`src/rtl/fakeram7_dp_pkg.sv`:
```
// Shared constants and types for the 512x128 dual-port fakeram7 request front-end.
package fakeram7_dp_pkg;

  localparam int BITS       = 128;
  localparam int WORD_DEPTH = 512;
  localparam int ADDR_WIDTH = 9;

  typedef logic [BITS-1:0] rdata_t;

  typedef struct packed {
    logic                  we;
    logic [ADDR_WIDTH-1:0] addr;
    logic [BITS-1:0]       wdata;
    logic [BITS-1:0]       wmask;
  } req_t;

endpackage

```
`src/rtl/fakeram7_dp_rsp_fifo.sv`:
```
// Small synchronous read-response FIFO with an occupancy count; one instance per RAM port.
module fakeram7_dp_rsp_fifo
  import fakeram7_dp_pkg::*;
#(
  parameter int DEPTH = 2,
  parameter int CW    = $clog2(DEPTH + 1)
) (
  input  logic            clk,
  input  logic            rst_n,
  input  logic            push,
  input  logic [BITS-1:0] din,
  input  logic            pop,
  output logic [BITS-1:0] dout,
  output logic [CW-1:0]   count,
  output logic            empty
);

  localparam int PW = (DEPTH > 1) ? $clog2(DEPTH) : 1;

  rdata_t        mem [DEPTH];
  logic [PW-1:0] wr_ptr;
  logic [PW-1:0] rd_ptr;

  // Pointers wrap explicitly so DEPTH need not be a power of two.
  function automatic logic [PW-1:0] next_ptr(input logic [PW-1:0] p);
    return (p == PW'(DEPTH - 1)) ? '0 : p + 1'b1;
  endfunction

  always_ff @(posedge clk or negedge rst_n) begin
    if (!rst_n) begin
      wr_ptr <= '0;
      rd_ptr <= '0;
      count  <= '0;
    end else begin
      if (push) wr_ptr <= next_ptr(wr_ptr);
      if (pop)  rd_ptr <= next_ptr(rd_ptr);
      case ({push, pop})
        2'b10:   count <= count + 1'b1;
        2'b01:   count <= count - 1'b1;
        default: ;
      endcase
    end
  end

  always_ff @(posedge clk) begin
    if (push) mem[wr_ptr] <= din;
  end

  assign dout  = mem[rd_ptr];
  assign empty = (count == '0);

endmodule

```
`src/rtl/fakeram7_dp_req_ctrl.sv`:
```
// Valid/ready request front-end for the dual-port fakeram7 macro with credited in-order read responses.
// Define FAKERAM7_DP_REQ_CTRL_COLL_CNT_EN to add the saturating coll_cnt output.
module fakeram7_dp_req_ctrl
  import fakeram7_dp_pkg::*;
#(
  parameter int RSP_DEPTH = 2
) (
  input  logic                  clk,
  input  logic                  rst_n,
  input  logic                  req_valid_a,
  output logic                  req_ready_a,
  input  logic                  req_we_a,
  input  logic [ADDR_WIDTH-1:0] req_addr_a,
  input  logic [BITS-1:0]       req_wdata_a,
  input  logic [BITS-1:0]       req_wmask_a,
  input  logic                  req_valid_b,
  output logic                  req_ready_b,
  input  logic                  req_we_b,
  input  logic [ADDR_WIDTH-1:0] req_addr_b,
  input  logic [BITS-1:0]       req_wdata_b,
  input  logic [BITS-1:0]       req_wmask_b,
  output logic                  rsp_valid_a,
  input  logic                  rsp_ready_a,
  output logic [BITS-1:0]       rsp_rdata_a,
  output logic                  rsp_valid_b,
  input  logic                  rsp_ready_b,
  output logic [BITS-1:0]       rsp_rdata_b,
  output logic                  ram_ce,
  output logic                  ram_we_A,
  output logic                  ram_we_B,
  output logic [ADDR_WIDTH-1:0] ram_addr_A,
  output logic [ADDR_WIDTH-1:0] ram_addr_B,
  output logic [BITS-1:0]       ram_wd_A,
  output logic [BITS-1:0]       ram_wd_B,
  output logic [BITS-1:0]       ram_wmask_A,
  output logic [BITS-1:0]       ram_wmask_B,
  input  logic [BITS-1:0]       ram_rd_A,
  input  logic [BITS-1:0]       ram_rd_B
`ifdef FAKERAM7_DP_REQ_CTRL_COLL_CNT_EN
  ,
  output logic [15:0]           coll_cnt
`endif
);

  localparam int CW  = $clog2(RSP_DEPTH + 1);
  localparam int CW1 = CW + 1;

  req_t                  req_a, req_b;
  rdata_t                head_a, head_b;
  logic                  run_q;
  logic                  inflight_a, inflight_b;
  logic [ADDR_WIDTH-1:0] hold_addr_a, hold_addr_b;
  logic [CW-1:0]         count_a, count_b;
  logic                  empty_a, empty_b;
  logic                  credit_a, credit_b;
  logic                  accept_a, accept_b;
  logic                  coll;
  logic                  push_a, push_b, pop_a, pop_b;

  assign req_a = '{we: req_we_a, addr: req_addr_a, wdata: req_wdata_a, wmask: req_wmask_a};
  assign req_b = '{we: req_we_b, addr: req_addr_b, wdata: req_wdata_b, wmask: req_wmask_b};

  // Every accepted read reserves a FIFO slot up front, so data arriving from the stall-free macro always has a home.
  assign credit_a = run_q && (({1'b0, count_a} + CW1'(inflight_a)) < CW1'(RSP_DEPTH));
  assign credit_b = run_q && (({1'b0, count_b} + CW1'(inflight_b)) < CW1'(RSP_DEPTH));

  assign accept_a    = req_valid_a & credit_a;
  assign coll        = accept_a & req_a.we & req_valid_b & req_b.we & (req_a.addr == req_b.addr);
  assign req_ready_a = credit_a;
  assign req_ready_b = credit_b & ~coll;
  assign accept_b    = req_valid_b & req_ready_b;

  assign ram_ce      = accept_a | accept_b;
  assign ram_we_A    = accept_a & req_a.we;
  assign ram_we_B    = accept_b & req_b.we;
  assign ram_addr_A  = accept_a ? req_a.addr : hold_addr_a;
  assign ram_addr_B  = accept_b ? req_b.addr : hold_addr_b;
  assign ram_wd_A    = ram_we_A ? req_a.wdata : '0;
  assign ram_wd_B    = ram_we_B ? req_b.wdata : '0;
  assign ram_wmask_A = ram_we_A ? req_a.wmask : '0;
  assign ram_wmask_B = ram_we_B ? req_b.wmask : '0;

  // run_q keeps ram_ce low until the first edge after reset release.
  always_ff @(posedge clk or negedge rst_n) begin
    if (!rst_n) begin
      run_q       <= 1'b0;
      inflight_a  <= 1'b0;
      inflight_b  <= 1'b0;
      hold_addr_a <= '0;
      hold_addr_b <= '0;
    end else begin
      run_q      <= 1'b1;
      inflight_a <= accept_a & ~req_a.we;
      inflight_b <= accept_b & ~req_b.we;
      if (accept_a) hold_addr_a <= req_a.addr;
      if (accept_b) hold_addr_b <= req_b.addr;
    end
  end

  // Fresh macro data skips the FIFO only when nothing older is queued and the consumer takes it now.
  assign push_a      = inflight_a & ~(empty_a & rsp_ready_a);
  assign push_b      = inflight_b & ~(empty_b & rsp_ready_b);
  assign pop_a       = ~empty_a & rsp_ready_a;
  assign pop_b       = ~empty_b & rsp_ready_b;
  assign rsp_valid_a = inflight_a | ~empty_a;
  assign rsp_valid_b = inflight_b | ~empty_b;
  assign rsp_rdata_a = empty_a ? ram_rd_A : head_a;
  assign rsp_rdata_b = empty_b ? ram_rd_B : head_b;

  fakeram7_dp_rsp_fifo #(.DEPTH(RSP_DEPTH), .CW(CW)) u_fifo_a (
    .clk   (clk),
    .rst_n (rst_n),
    .push  (push_a),
    .din   (ram_rd_A),
    .pop   (pop_a),
    .dout  (head_a),
    .count (count_a),
    .empty (empty_a)
  );

  fakeram7_dp_rsp_fifo #(.DEPTH(RSP_DEPTH), .CW(CW)) u_fifo_b (
    .clk   (clk),
    .rst_n (rst_n),
    .push  (push_b),
    .din   (ram_rd_B),
    .pop   (pop_b),
    .dout  (head_b),
    .count (count_b),
    .empty (empty_b)
  );

`ifdef FAKERAM7_DP_REQ_CTRL_COLL_CNT_EN
  always_ff @(posedge clk or negedge rst_n) begin
    if (!rst_n) begin
      coll_cnt <= '0;
    end else if (coll && (coll_cnt != 16'hFFFF)) begin
      coll_cnt <= coll_cnt + 16'd1;
    end
  end
`endif

endmodule

```
`config.mk`:
```
export PLATFORM = asap7
export DESIGN_NAME = fakeram7_dp_req_ctrl
export DESIGN_NICKNAME = d
export VERILOG_FILES = /design/src/rtl/fakeram7_dp_pkg.sv /design/src/rtl/fakeram7_dp_rsp_fifo.sv /design/src/rtl/fakeram7_dp_req_ctrl.sv
export SDC_FILE = /design/constraint.sdc
export NUM_CORES = 1
export LEC_CHECK = 0
export ABC_CLOCK_PERIOD_IN_PS = 940
export BUFFER_PORTS_ARGS = -buffer_cell BUFx2_ASAP7_75t_R
export CORE_AREA = 1 1 53.8 54
export CORNER = WC
export CTS_CLUSTER_SIZE = 30
export DETAILED_ROUTE_END_ITERATION = 7
export DIE_AREA = 0 0 54.8 55
export MAX_ROUTING_LAYER = M5
export PLACE_DENSITY = 0.35
export SETUP_SLACK_MARGIN = 10.0
export SYNTH_ARGS = -nofsm -noshare
export SYNTH_HDL_FRONTEND = slang
export SYNTH_SLANG_ARGS = --single-unit
```
`constraint.sdc`:
```
# times in ps, capacitances in fF
create_clock -name clk -period 940 [get_ports clk]
set_clock_uncertainty 10 [all_clocks]
set_input_delay 0 -clock clk [delete_from_list [all_inputs] [get_ports clk]]
set_output_delay 0 -clock clk [all_outputs]
set_load 2 [all_outputs]
```
==> metrics.md, run 1 <==
| Metric | Value |
|---|---|
| Status | `finished clean` |
| Worst VDD drop | `around 0.0017 V` |
| Worst path top cell family by delay | `simple AND/OR/NAND/NOR gates` |
| Setup TNS | `0 ps` |
| CTS tree | `built` |
| Sw Share | `0.334` |
| Yosys warning count | `1` |
| Post-synth top area share | `0.347` |
| Die Y-Extent | `55 um` |
| Worst min-delay path category | `primary input to flip-flop` |
| Synth area leaders | `DFFHQNx1 (35%), AO21x1 (16%), AND2x2 (8.9%)` |
| Die span in x | `54.8 um` |
| Synthesized area | `about 430 um^2` |
| Initial Util | `0.154` |
| CP max FO | `65` |
| Sequential share of power | `0.357` |
| FFs w/ async S/R, synth | `0.0536` |
| Critical Path Sink Type | `output pin` |
| CP Data Arrival Time | `roughly 790 ps` |
| Area leader, netlist | `DFFHQNx1` |
| Final wirelength | `between 30 and 40 mm` |
| ANT cells | `0` |
| # Max-Cap Violations | `0` |
| RSZ-0062 raised after global routing | `no` |
| Die Area | `about 3000 um^2` |
| Least-Margin Pin Slew | `299 ps` |
| Critical path, cell by cell | `NOR2x1, OR5x1, OR5x1, AND3x2, BUFx6f, AND2x4, BUFx2` |
| Num CTS Buffers | `39` |
| Iteration-0 DRC Markers | `around 700` |
| Design Power | `0.00340 W` |
| Final ANT Viol Nets | `0` |
| CP Data Required Time | `930 ps` |
| Clk pwr share | `0.186` |
| Slew Limit Headroom | `0.0655` |
| Number of I/O pins | `between 1500 and 2000` |
| Grt total ovfl | `0` |
| Layout area overhead | `57.2%` |
| Vias in the first global route | `40662` |
| Layout Nets | `slightly above 7000` |
| Rows | `196` |
| Vias per cell | `about 6.7` |
| Number of vias in the routed layout | `47300` |
| Post-Syn Area per Cell | `0.122 um^2` |
| Tmin final | `between 700 and 800 ps` |
| PostCTS Resize Cnt | `0` |
| CTS sink cnt | `about 540` |
| Share of layout cells above drive strength 1 | `0.642` |
| Post-synth top cells | `AO21x1 (775), DFFHQNx1 (512), AND2x2 (438)` |
| Core area | `2790 um^2` |
| DRT Pass-1 Iters | `5` |
| Fin crit share | `0.848` |
| Power Internal | `roughly 0.0023 W` |
| Top-count cell post-synth | `AO21x1` |
| Main flop type after synthesis | `DFFHQNx1` |
| P_sw | `between 0.001 and 0.0015 W` |
| Final Cell Area | `roughly 680 um^2` |
| Yosys reg bits | `541` |
| CP dominant cell by count | `OR5x1` |
| Clock Tree Root | `BUFx16f` |
| Final Hold Vio Count | `0` |
| Leakage | `~9300 nW` |
| Placed inst area | `545 um^2` |
| Kind of start point of the critical path | `flip-flop` |
| Drc violations | `0` |
| Synth Instances | `about 3500` |
| Largest net degree at the start of global routing | `93` |
| Kind of critical path | `flip-flop to output pin` |
| Post-synth cell types | `27` |
| First-pass GRT wire length | `between 30 and 40 mm` |
| I/O Buffers | `between 1500 and 2000` |
| Longest Clk Path Bufs | `3` |
| Register area share after synthesis | `0.373` |
| H-tree depth | `2` |
| Crit-path slowest cell | `DFFASRHQNx1` |
| Max-slew violations | `0` |
| Final Util | `0.242` |
| Total GRT Usage | `0.155` |
| Dpl hpwl | `26.4 mm` |
| Wire length per cell | `~4.5 um` |
| Clk slew on worst S/H paths | `21 ps` |
| Hold_ws | `11.7 ps` |
| Max incr delay on CP | `~130 ps` |
| Final Setup Violations | `0` |
| Max frequency | `approximately 1300 MHz` |
| Buf+Inv Stages, Crit Path | `2` |
| P per Cell Area | `about 5000 nW/um^2` |
| Post-CTS Setup Bufs | `0` |
| Hold buffers post-CTS | `roughly 1100` |
| Worst skew pair latency | `125 ps` |
| Combinational share of power | `0.457` |
| Gpl congestion | `approximately 0.92` |
through the flow:
step / std cells / setup WS, ps
2_1_floorplan: 3546 / 477
3_3_place_gp: 5492 / 277
3_5_place_dp: 5492 / 274
4_1_cts: 6676 / 120
5_1_grt: 7036 / 99.1
6_report: 7036 / 143
per-layer routing:
metal  share of wire  GRT usage  wire, um
M7                 0          -         0
M6                 0          -         0
M5              0.13     0.0947      4000
M4              0.13     0.0768      4020
M3              0.40      0.201     12500
M2              0.35      0.227     11000
power by group through the flow:
stage	Sequential [W]	Combinational, W	Clock (W)
detailed placement	0.00123	0.00134	0
global placement	0.00123	0.00135	0
finish	0.00121	0.00155	0.000631
CTS	0.00121	0.00153	0.000643
floorplan	0.00121	0.000998	0
global route	0.00123	0.00164	0.000661
cell families after synthesis:
kind of cell	count (synthesis)	share of synthesized area
AO/OA/AOI/OAI	1061	0.235
AND/OR/NAND/NOR	1331	0.299
other	1	0.000102
XOR/XNOR	13	0.00485
flip-flops	541	0.373
buffers and inverters	570	0.0884
state kept, by name, summed over array words and instances, names as in the netlist:
name and count:
u_fifo_b.count 2, u_fifo_b.rd_ptr 1, u_fifo_a.count 2, hold_addr_a 9
u_fifo_a.wr_ptr 1, u_fifo_b.wr_ptr 1, u_fifo_a.rd_ptr 1, inflight_b 1
hold_addr_b 9, run_q 1, u_fifo_a.mem 256, u_fifo_b.mem 256
inflight_a 1
worst paths after layout:
| check | startpoint | to | slack, ps | cells past startpoint |
|---|---|---|---|---|
| setup / recovery | inflight_a$_DFF_PN0_ | ram_wd_B[98] | 143 | 7 |
| hold / removal | req_valid_b | hold_addr_b[6]$_DFF_PN0_ | 12 | 5 |
| setup reg to reg | u_fifo_a.count[0]$_DFFE_PN0P_ | u_fifo_a.mem[1][53]$_DFFE_PP_ | 243 | 7 |
| hold reg to reg | hold_addr_b[7]$_DFF_PN0_ | hold_addr_b[7]$_DFF_PN0_ | 77 | 1 |
| max in group asynchronous | rst_n | hold_addr_a[8]$_DFF_PN0_ | 810 | 7 |
| min in group asynchronous | rst_n | hold_addr_a[2]$_DFF_PN0_ | 24 | 7 |
worst min-delay path, cell delays in order:
cell and delay (ps):
BUFx2 25, AND2x2 50, AO21x1 40, OA21x2 24, BUFx2 26
final cells by class:
class / count / area (um^2)
fill: 13449 / 2120
multi-input combinational: 2405 / 232
timing repair buffer: 3121 / 230
sequential: 541 / 160
clock buffer: 56 / 20.3
tap: 590 / 17.2
inverter: 279 / 12.2
clock inverter: 14 / 3.47
tie: 30 / 1.31
layout by cell type, fill, tap and decap left out, drive strengths merged, types with 6 or more instances in the layout:
cell type     n
XOR2          7
DFFHQN      512
NOR2        385
TIEHI        30
NAND2       281
AO21        775
OA21         21
DFFASRHQN    29
BUF        3177
AND2        647
XNOR2         6
INV         285
CKINVDC       8
AND3          8
OA211       260
Power figures use the tool's default switching activity.
==> run 2, diff against run 1 <==
--- a/config.mk
+++ b/config.mk
@@ -5,7 +5,8 @@
 export SDC_FILE = /design/constraint.sdc
 export NUM_CORES = 1
 export LEC_CHECK = 0
-export ABC_CLOCK_PERIOD_IN_PS = 940
+export ABC_AREA = 1
+export ABC_CLOCK_PERIOD_IN_PS = 780
 export BUFFER_PORTS_ARGS = -buffer_cell BUFx2_ASAP7_75t_R
 export CORE_AREA = 1 1 53.8 54
 export CORNER = WC
@@ -13,7 +14,7 @@
 export DETAILED_ROUTE_END_ITERATION = 7
 export DIE_AREA = 0 0 54.8 55
 export MAX_ROUTING_LAYER = M5
-export PLACE_DENSITY = 0.35
+export PLACE_DENSITY = 0.36
 export SETUP_SLACK_MARGIN = 10.0
 export SYNTH_ARGS = -nofsm -noshare
 export SYNTH_HDL_FRONTEND = slang
==> constraint.sdc (replaced) <==
# times in ps, capacitances in fF
create_clock -name clk -period 780 [get_ports clk]
set_clock_uncertainty 10 [all_clocks]
set_input_delay 0 -clock clk [delete_from_list [all_inputs] [get_ports clk]]
set_output_delay 0 -clock clk [all_outputs]
set_load 2 [all_outputs]
==> run 2 against run 1 <==
Synthesized area grew 6.0%. Critical path type unchanged. Register-to-register slack lost 99 ps. Critical path depth grew 2. Final cell count shrank 2.4%.
==> metrics.md, run 2 <==
| Metric | Value |
|---|---|
| Status | `finished clean (unchanged)` |
| Number of vias in the routed layout | `47936 (was 47300)` |
| Die span in x | `54.8 um (unchanged)` |
| Kind of start point of the critical path | `flip-flop (unchanged)` |
| Critical path, cell by cell | `NOR2x2, NOR2x2, NAND3x1, NOR2x1, AOI21x1, BUFx3, BUFx6f, AND3x2, BUFx2 (was NOR2x1, OR5x1, OR5x1, AND3x2, BUFx6f, AND2x4, BUFx2)` |
| Multi-input gate area | `267 um^2 (was 232 um^2)` |
| # Max-Cap Violations | `0 (unchanged)` |
| Worst path top cell family by delay | `simple AND/OR/NAND/NOR gates (unchanged)` |
| Initial Util | `0.163 (was 0.154)` |
| Clock Tree Root | `BUFx16f (unchanged)` |
| Hold_ws | `4.14 ps (was 11.7 ps)` |
| Layout Nets | `7036 (was 7211)` |
| Synth area leaders | `DFFHQNx1 (33%), OA21x2 (12%), NAND2x1 (11%) (was DFFHQNx1 (35%), AO21x1 (16%), AND2x2 (8.9%))` |
| Hold_sp | `ram_rd_A[59] (was req_valid_b)` |
| CTS tree | `built (unchanged)` |
| FFs w/ async S/R, synth | `0.0536 (unchanged)` |
| P per Cell Area | `7020 nW/um^2 (was 5020 nW/um^2)` |
| Commonest non-fill, non-tap cell in the layout | `BUFx2 (unchanged)` |
| Post-synth top cells | `NAND2x1 (551), OA21x2 (522), DFFHQNx1 (512) (was AO21x1 (775), DFFHQNx1 (512), AND2x2 (438))` |
| Hold depth | `5 (unchanged)` |
| Gpl congestion | `0.956 (was 0.920)` |
| Final Setup Violations | `0 (unchanged)` |
| CTS sink cnt | `541 (unchanged)` |
| CP Data Required Time | `770 ps (was 930 ps)` |
| Max incr delay on CP | `135 ps (was 132 ps)` |
| Post-Syn Area per Cell | `0.138 um^2 (was 0.122 um^2)` |
| Synthesized area | `456 um^2 (was 430 um^2)` |
| Leakage | `9170 nW (was 9350 nW)` |
| Rows | `196 (unchanged)` |
| Area leader, netlist | `DFFHQNx1 (unchanged)` |
| Final wirelength | `30.6 mm (was 31.5 mm)` |
| Register area | `160 um^2 (unchanged)` |
| Top flop regs | `u_fifo_a.mem: 256 flops, u_fifo_b.mem: 256 flops (unchanged)` |
| Number of I/O pins | `1587 (unchanged)` |
| Longest Clk Path Bufs | `3 (unchanged)` |
| Highest routed layer | `M5 (unchanged)` |
| Setup TNS | `0 ps (unchanged)` |
| Origin of the critical flop-to-flop path | `inflight_a$_DFF_PN0_ (was u_fifo_a.count[0]$_DFFE_PN0P_)` |
| Drc violations | `0 (unchanged)` |
| Register area share after synthesis | `0.351 (was 0.373)` |
| Worst min-delay path category | `primary input to flip-flop (unchanged)` |
| Fill count | `13254 (was 13449)` |
| ANT cells | `0 (unchanged)` |
| Main flop type after synthesis | `DFFHQNx1 (unchanged)` |
| Total GRT Usage | `0.150 (was 0.155)` |
| Yosys warning count | `1 (unchanged)` |
| Clk slew on worst S/H paths | `20 ps (was 21 ps)` |
| Grt total ovfl | `0 (unchanged)` |
| Final Hold Vio Count | `0 (unchanged)` |
| DRT Pass-1 Iters | `4 (was 5)` |
| Crit-path slowest cell | `DFFASRHQNx1 (unchanged)` |
| Core area | `2790 um^2 (unchanged)` |
| I/O Buffers | `1586 (unchanged)` |
| Worst Reg-to-Reg Cells | `11 (was 7)` |
| Layout area overhead | `54.7% (was 57.2%)` |
| Post-synth top area share | `0.327 (was 0.347)` |
| Die Y-Extent | `55 um (unchanged)` |
| Max-slew violations | `0 (unchanged)` |
| Top-count cell post-synth | `NAND2x1 (was AO21x1)` |
| CP max FO | `44 (was 65)` |
| Slew Limit Headroom | `0.0753 (was 0.0655)` |
| Vias per cell | `6.98 (was 6.72)` |
| M3 WL | `11.5 mm (was 12.5 mm)` |
| Die Area | `3010 um^2 (unchanged)` |
| CP Data Arrival Time | `717 ps (was 787 ps)` |
| Kind of critical path | `flip-flop to output pin (unchanged)` |
| Yosys reg bits | `541 (unchanged)` |
| Least-Margin Pin Slew | `296 ps (was 299 ps)` |
| Final ANT Viol Nets | `0 (unchanged)` |
| Commonest cells after routing, fill and taps aside | `BUFx2 (3129), NAND2x1 (551), OA21x2 (522), DFFHQNx1 (512), NOR2x1 (274) (was BUFx2 (3086), AO21x1 (775), DFFHQNx1 (512), AND2x2 (438), NOR2x1 (385))` |
| Max frequency | `1380 MHz` |
| Synth Instances | `3314 (was 3517)` |
| WHS Endpoint | `u_fifo_a.mem[0][59]$_DFFE_PP_ (was hold_addr_b[6]$_DFF_PN0_)` |
| Num CTS Buffers | `41 (was 39)` |
| Buf+Inv Stages, Crit Path | `3 (was 2)` |
| Final Util | `0.253 (was 0.242)` |
| CP Depth | `9 (was 7)` |
| Worst VDD drop | `0.00270 V (was 0.00170 V)` |
| Reg2reg end | `hold_addr_b[6]$_DFF_PN0_ (was u_fifo_a.mem[1][53]$_DFFE_PP_)` |
| Wire length per cell | `4.46 um (was 4.48 um)` |
| Critical Path Sink Type | `output pin (unchanged)` |
| Design Power | `0.00495 W (was 0.00340 W)` |
| Share of layout cells above drive strength 1 | `0.719 (was 0.642)` |
| Vias in the first global route | `40497 (was 40662)` |
| RSZ-0062 raised after global routing | `no (unchanged)` |
| Iteration-0 DRC Markers | `615 (was 696)` |
| Worst skew pair latency | `127 ps (was 125 ps)` |
| R2R Setup Slk | `144 ps (was 243 ps)` |
| WL M4 | `4.16 mm (was 4.02 mm)` |
| H-tree depth | `2 (unchanged)` |
| M2 wire length | `12.2 mm (was 11.0 mm)` |
| Critical path startpoint | `inflight_a$_DFF_PN0_ (unchanged)` |
| CP dominant cell by count | `NOR2x2 (was OR5x1)` |
| Dpl hpwl | `25.6 mm (was 26.4 mm)` |
| Post-synth cell types | `27 (unchanged)` |
| First-pass GRT wire length | `38.4 mm (was 39.2 mm)` |
| Fin crit share | `0.932` |
| Tmin final | `727 ps` |
| Largest net degree at the start of global routing | `89 (was 93)` |
-- run 2: cell types whose count changed in the layout (fill, tap and decap cells not counted), sizes merged, moves of 247 or more --
cell and change:
OA22 +256, INV -247, AND3 +250, AO21 -772
OA211 -260, OA21 +501, AND2 -388, NAND2 +270
OAI21 +267
-- run 2: power breakdown --
group          internal, W  switching, W  leakage, nW  total, W
sequential         0.00122      0.000251         1740   0.00147
clock             0.000469      0.000289          486  0.000758
combinational      0.00138       0.00133         6940   0.00272
total              0.00307       0.00187         9170   0.00495
-- run 2: per-stage QoR --
step	setup WS (ps)	cell area (um^2)	instances
2_1_floorplan	326	457	3343
3_3_place_gp	179	571	5285
3_5_place_dp	175	571	5285
4_1_cts	27.9	674	6433
5_1_grt	13.6	705	6864
6_report	53.0	705	6864
-- run 2: repair_timing --
action	4_1_cts	5_1_grt
gates resized for setup	0	4
setup endpoints to repair	0	59
setup buffers	0	2
hold buffers	1073	428
endpoints found under the hold margin	569	194
-- run 2: area by class of cell --
cell class / count / share of cell area
timing repair buffer: 3173 / 0.332
clock inverter: 13 / 0.00477
tap: 590 / 0.0244
clock buffer: 62 / 0.0290
tie: 30 / 0.00186
multi-input combinational: 2423 / 0.378
inverter: 32 / 0.00229
sequential: 541 / 0.227
-- run 2: worst max path at each step --
stage                               endpoint  slack, ps
floorplan           hold_addr_b[0]$_DFF_PN0_        326
global placement               ram_wd_B[123]        179
detailed placement           rsp_rdata_b[36]        175
CTS                            ram_wd_B[123]         28
global route                 ram_wmask_B[57]         14
finish                       ram_wmask_B[57]         53
-- run 2: worst reg2reg max path: stages, from the launching register on --
cell and delay (ps):
DFFASRHQNx1 135, NOR2x2 36, NOR2x2 30, NAND3x1 40
NOR2x1 33, AOI21x1 55, BUFx3 63, BUFx2 91
NAND3x1 30, NAND2x1 27, BUFx2 32, BUFx2 24
-- run 2: cells by family (layout without fill, tap and decap cells) --
| group | Yosys count | count (layout) | share of synthesized area |
|---|---|---|---|
| AND/OR/NAND/NOR | 1356 | 1356 | 0.312 |
| AO/OA/AOI/OAI | 1053 | 1053 | 0.269 |
| flip-flops | 541 | 541 | 0.351 |
| buffers and inverters | 349 | 3280 | 0.0630 |
| other | 1 | 30 | 0.0000959 |
| XOR/XNOR | 14 | 14 | 0.00492 |
-- run 2: layer usage --
layer,vias to the layer above,track usage
M7,-,-
M3,3420,0.186
M2,26211,0.250
M1,17027,-
M4,1278,0.0836
M5,0,0.0599
M6,0,-
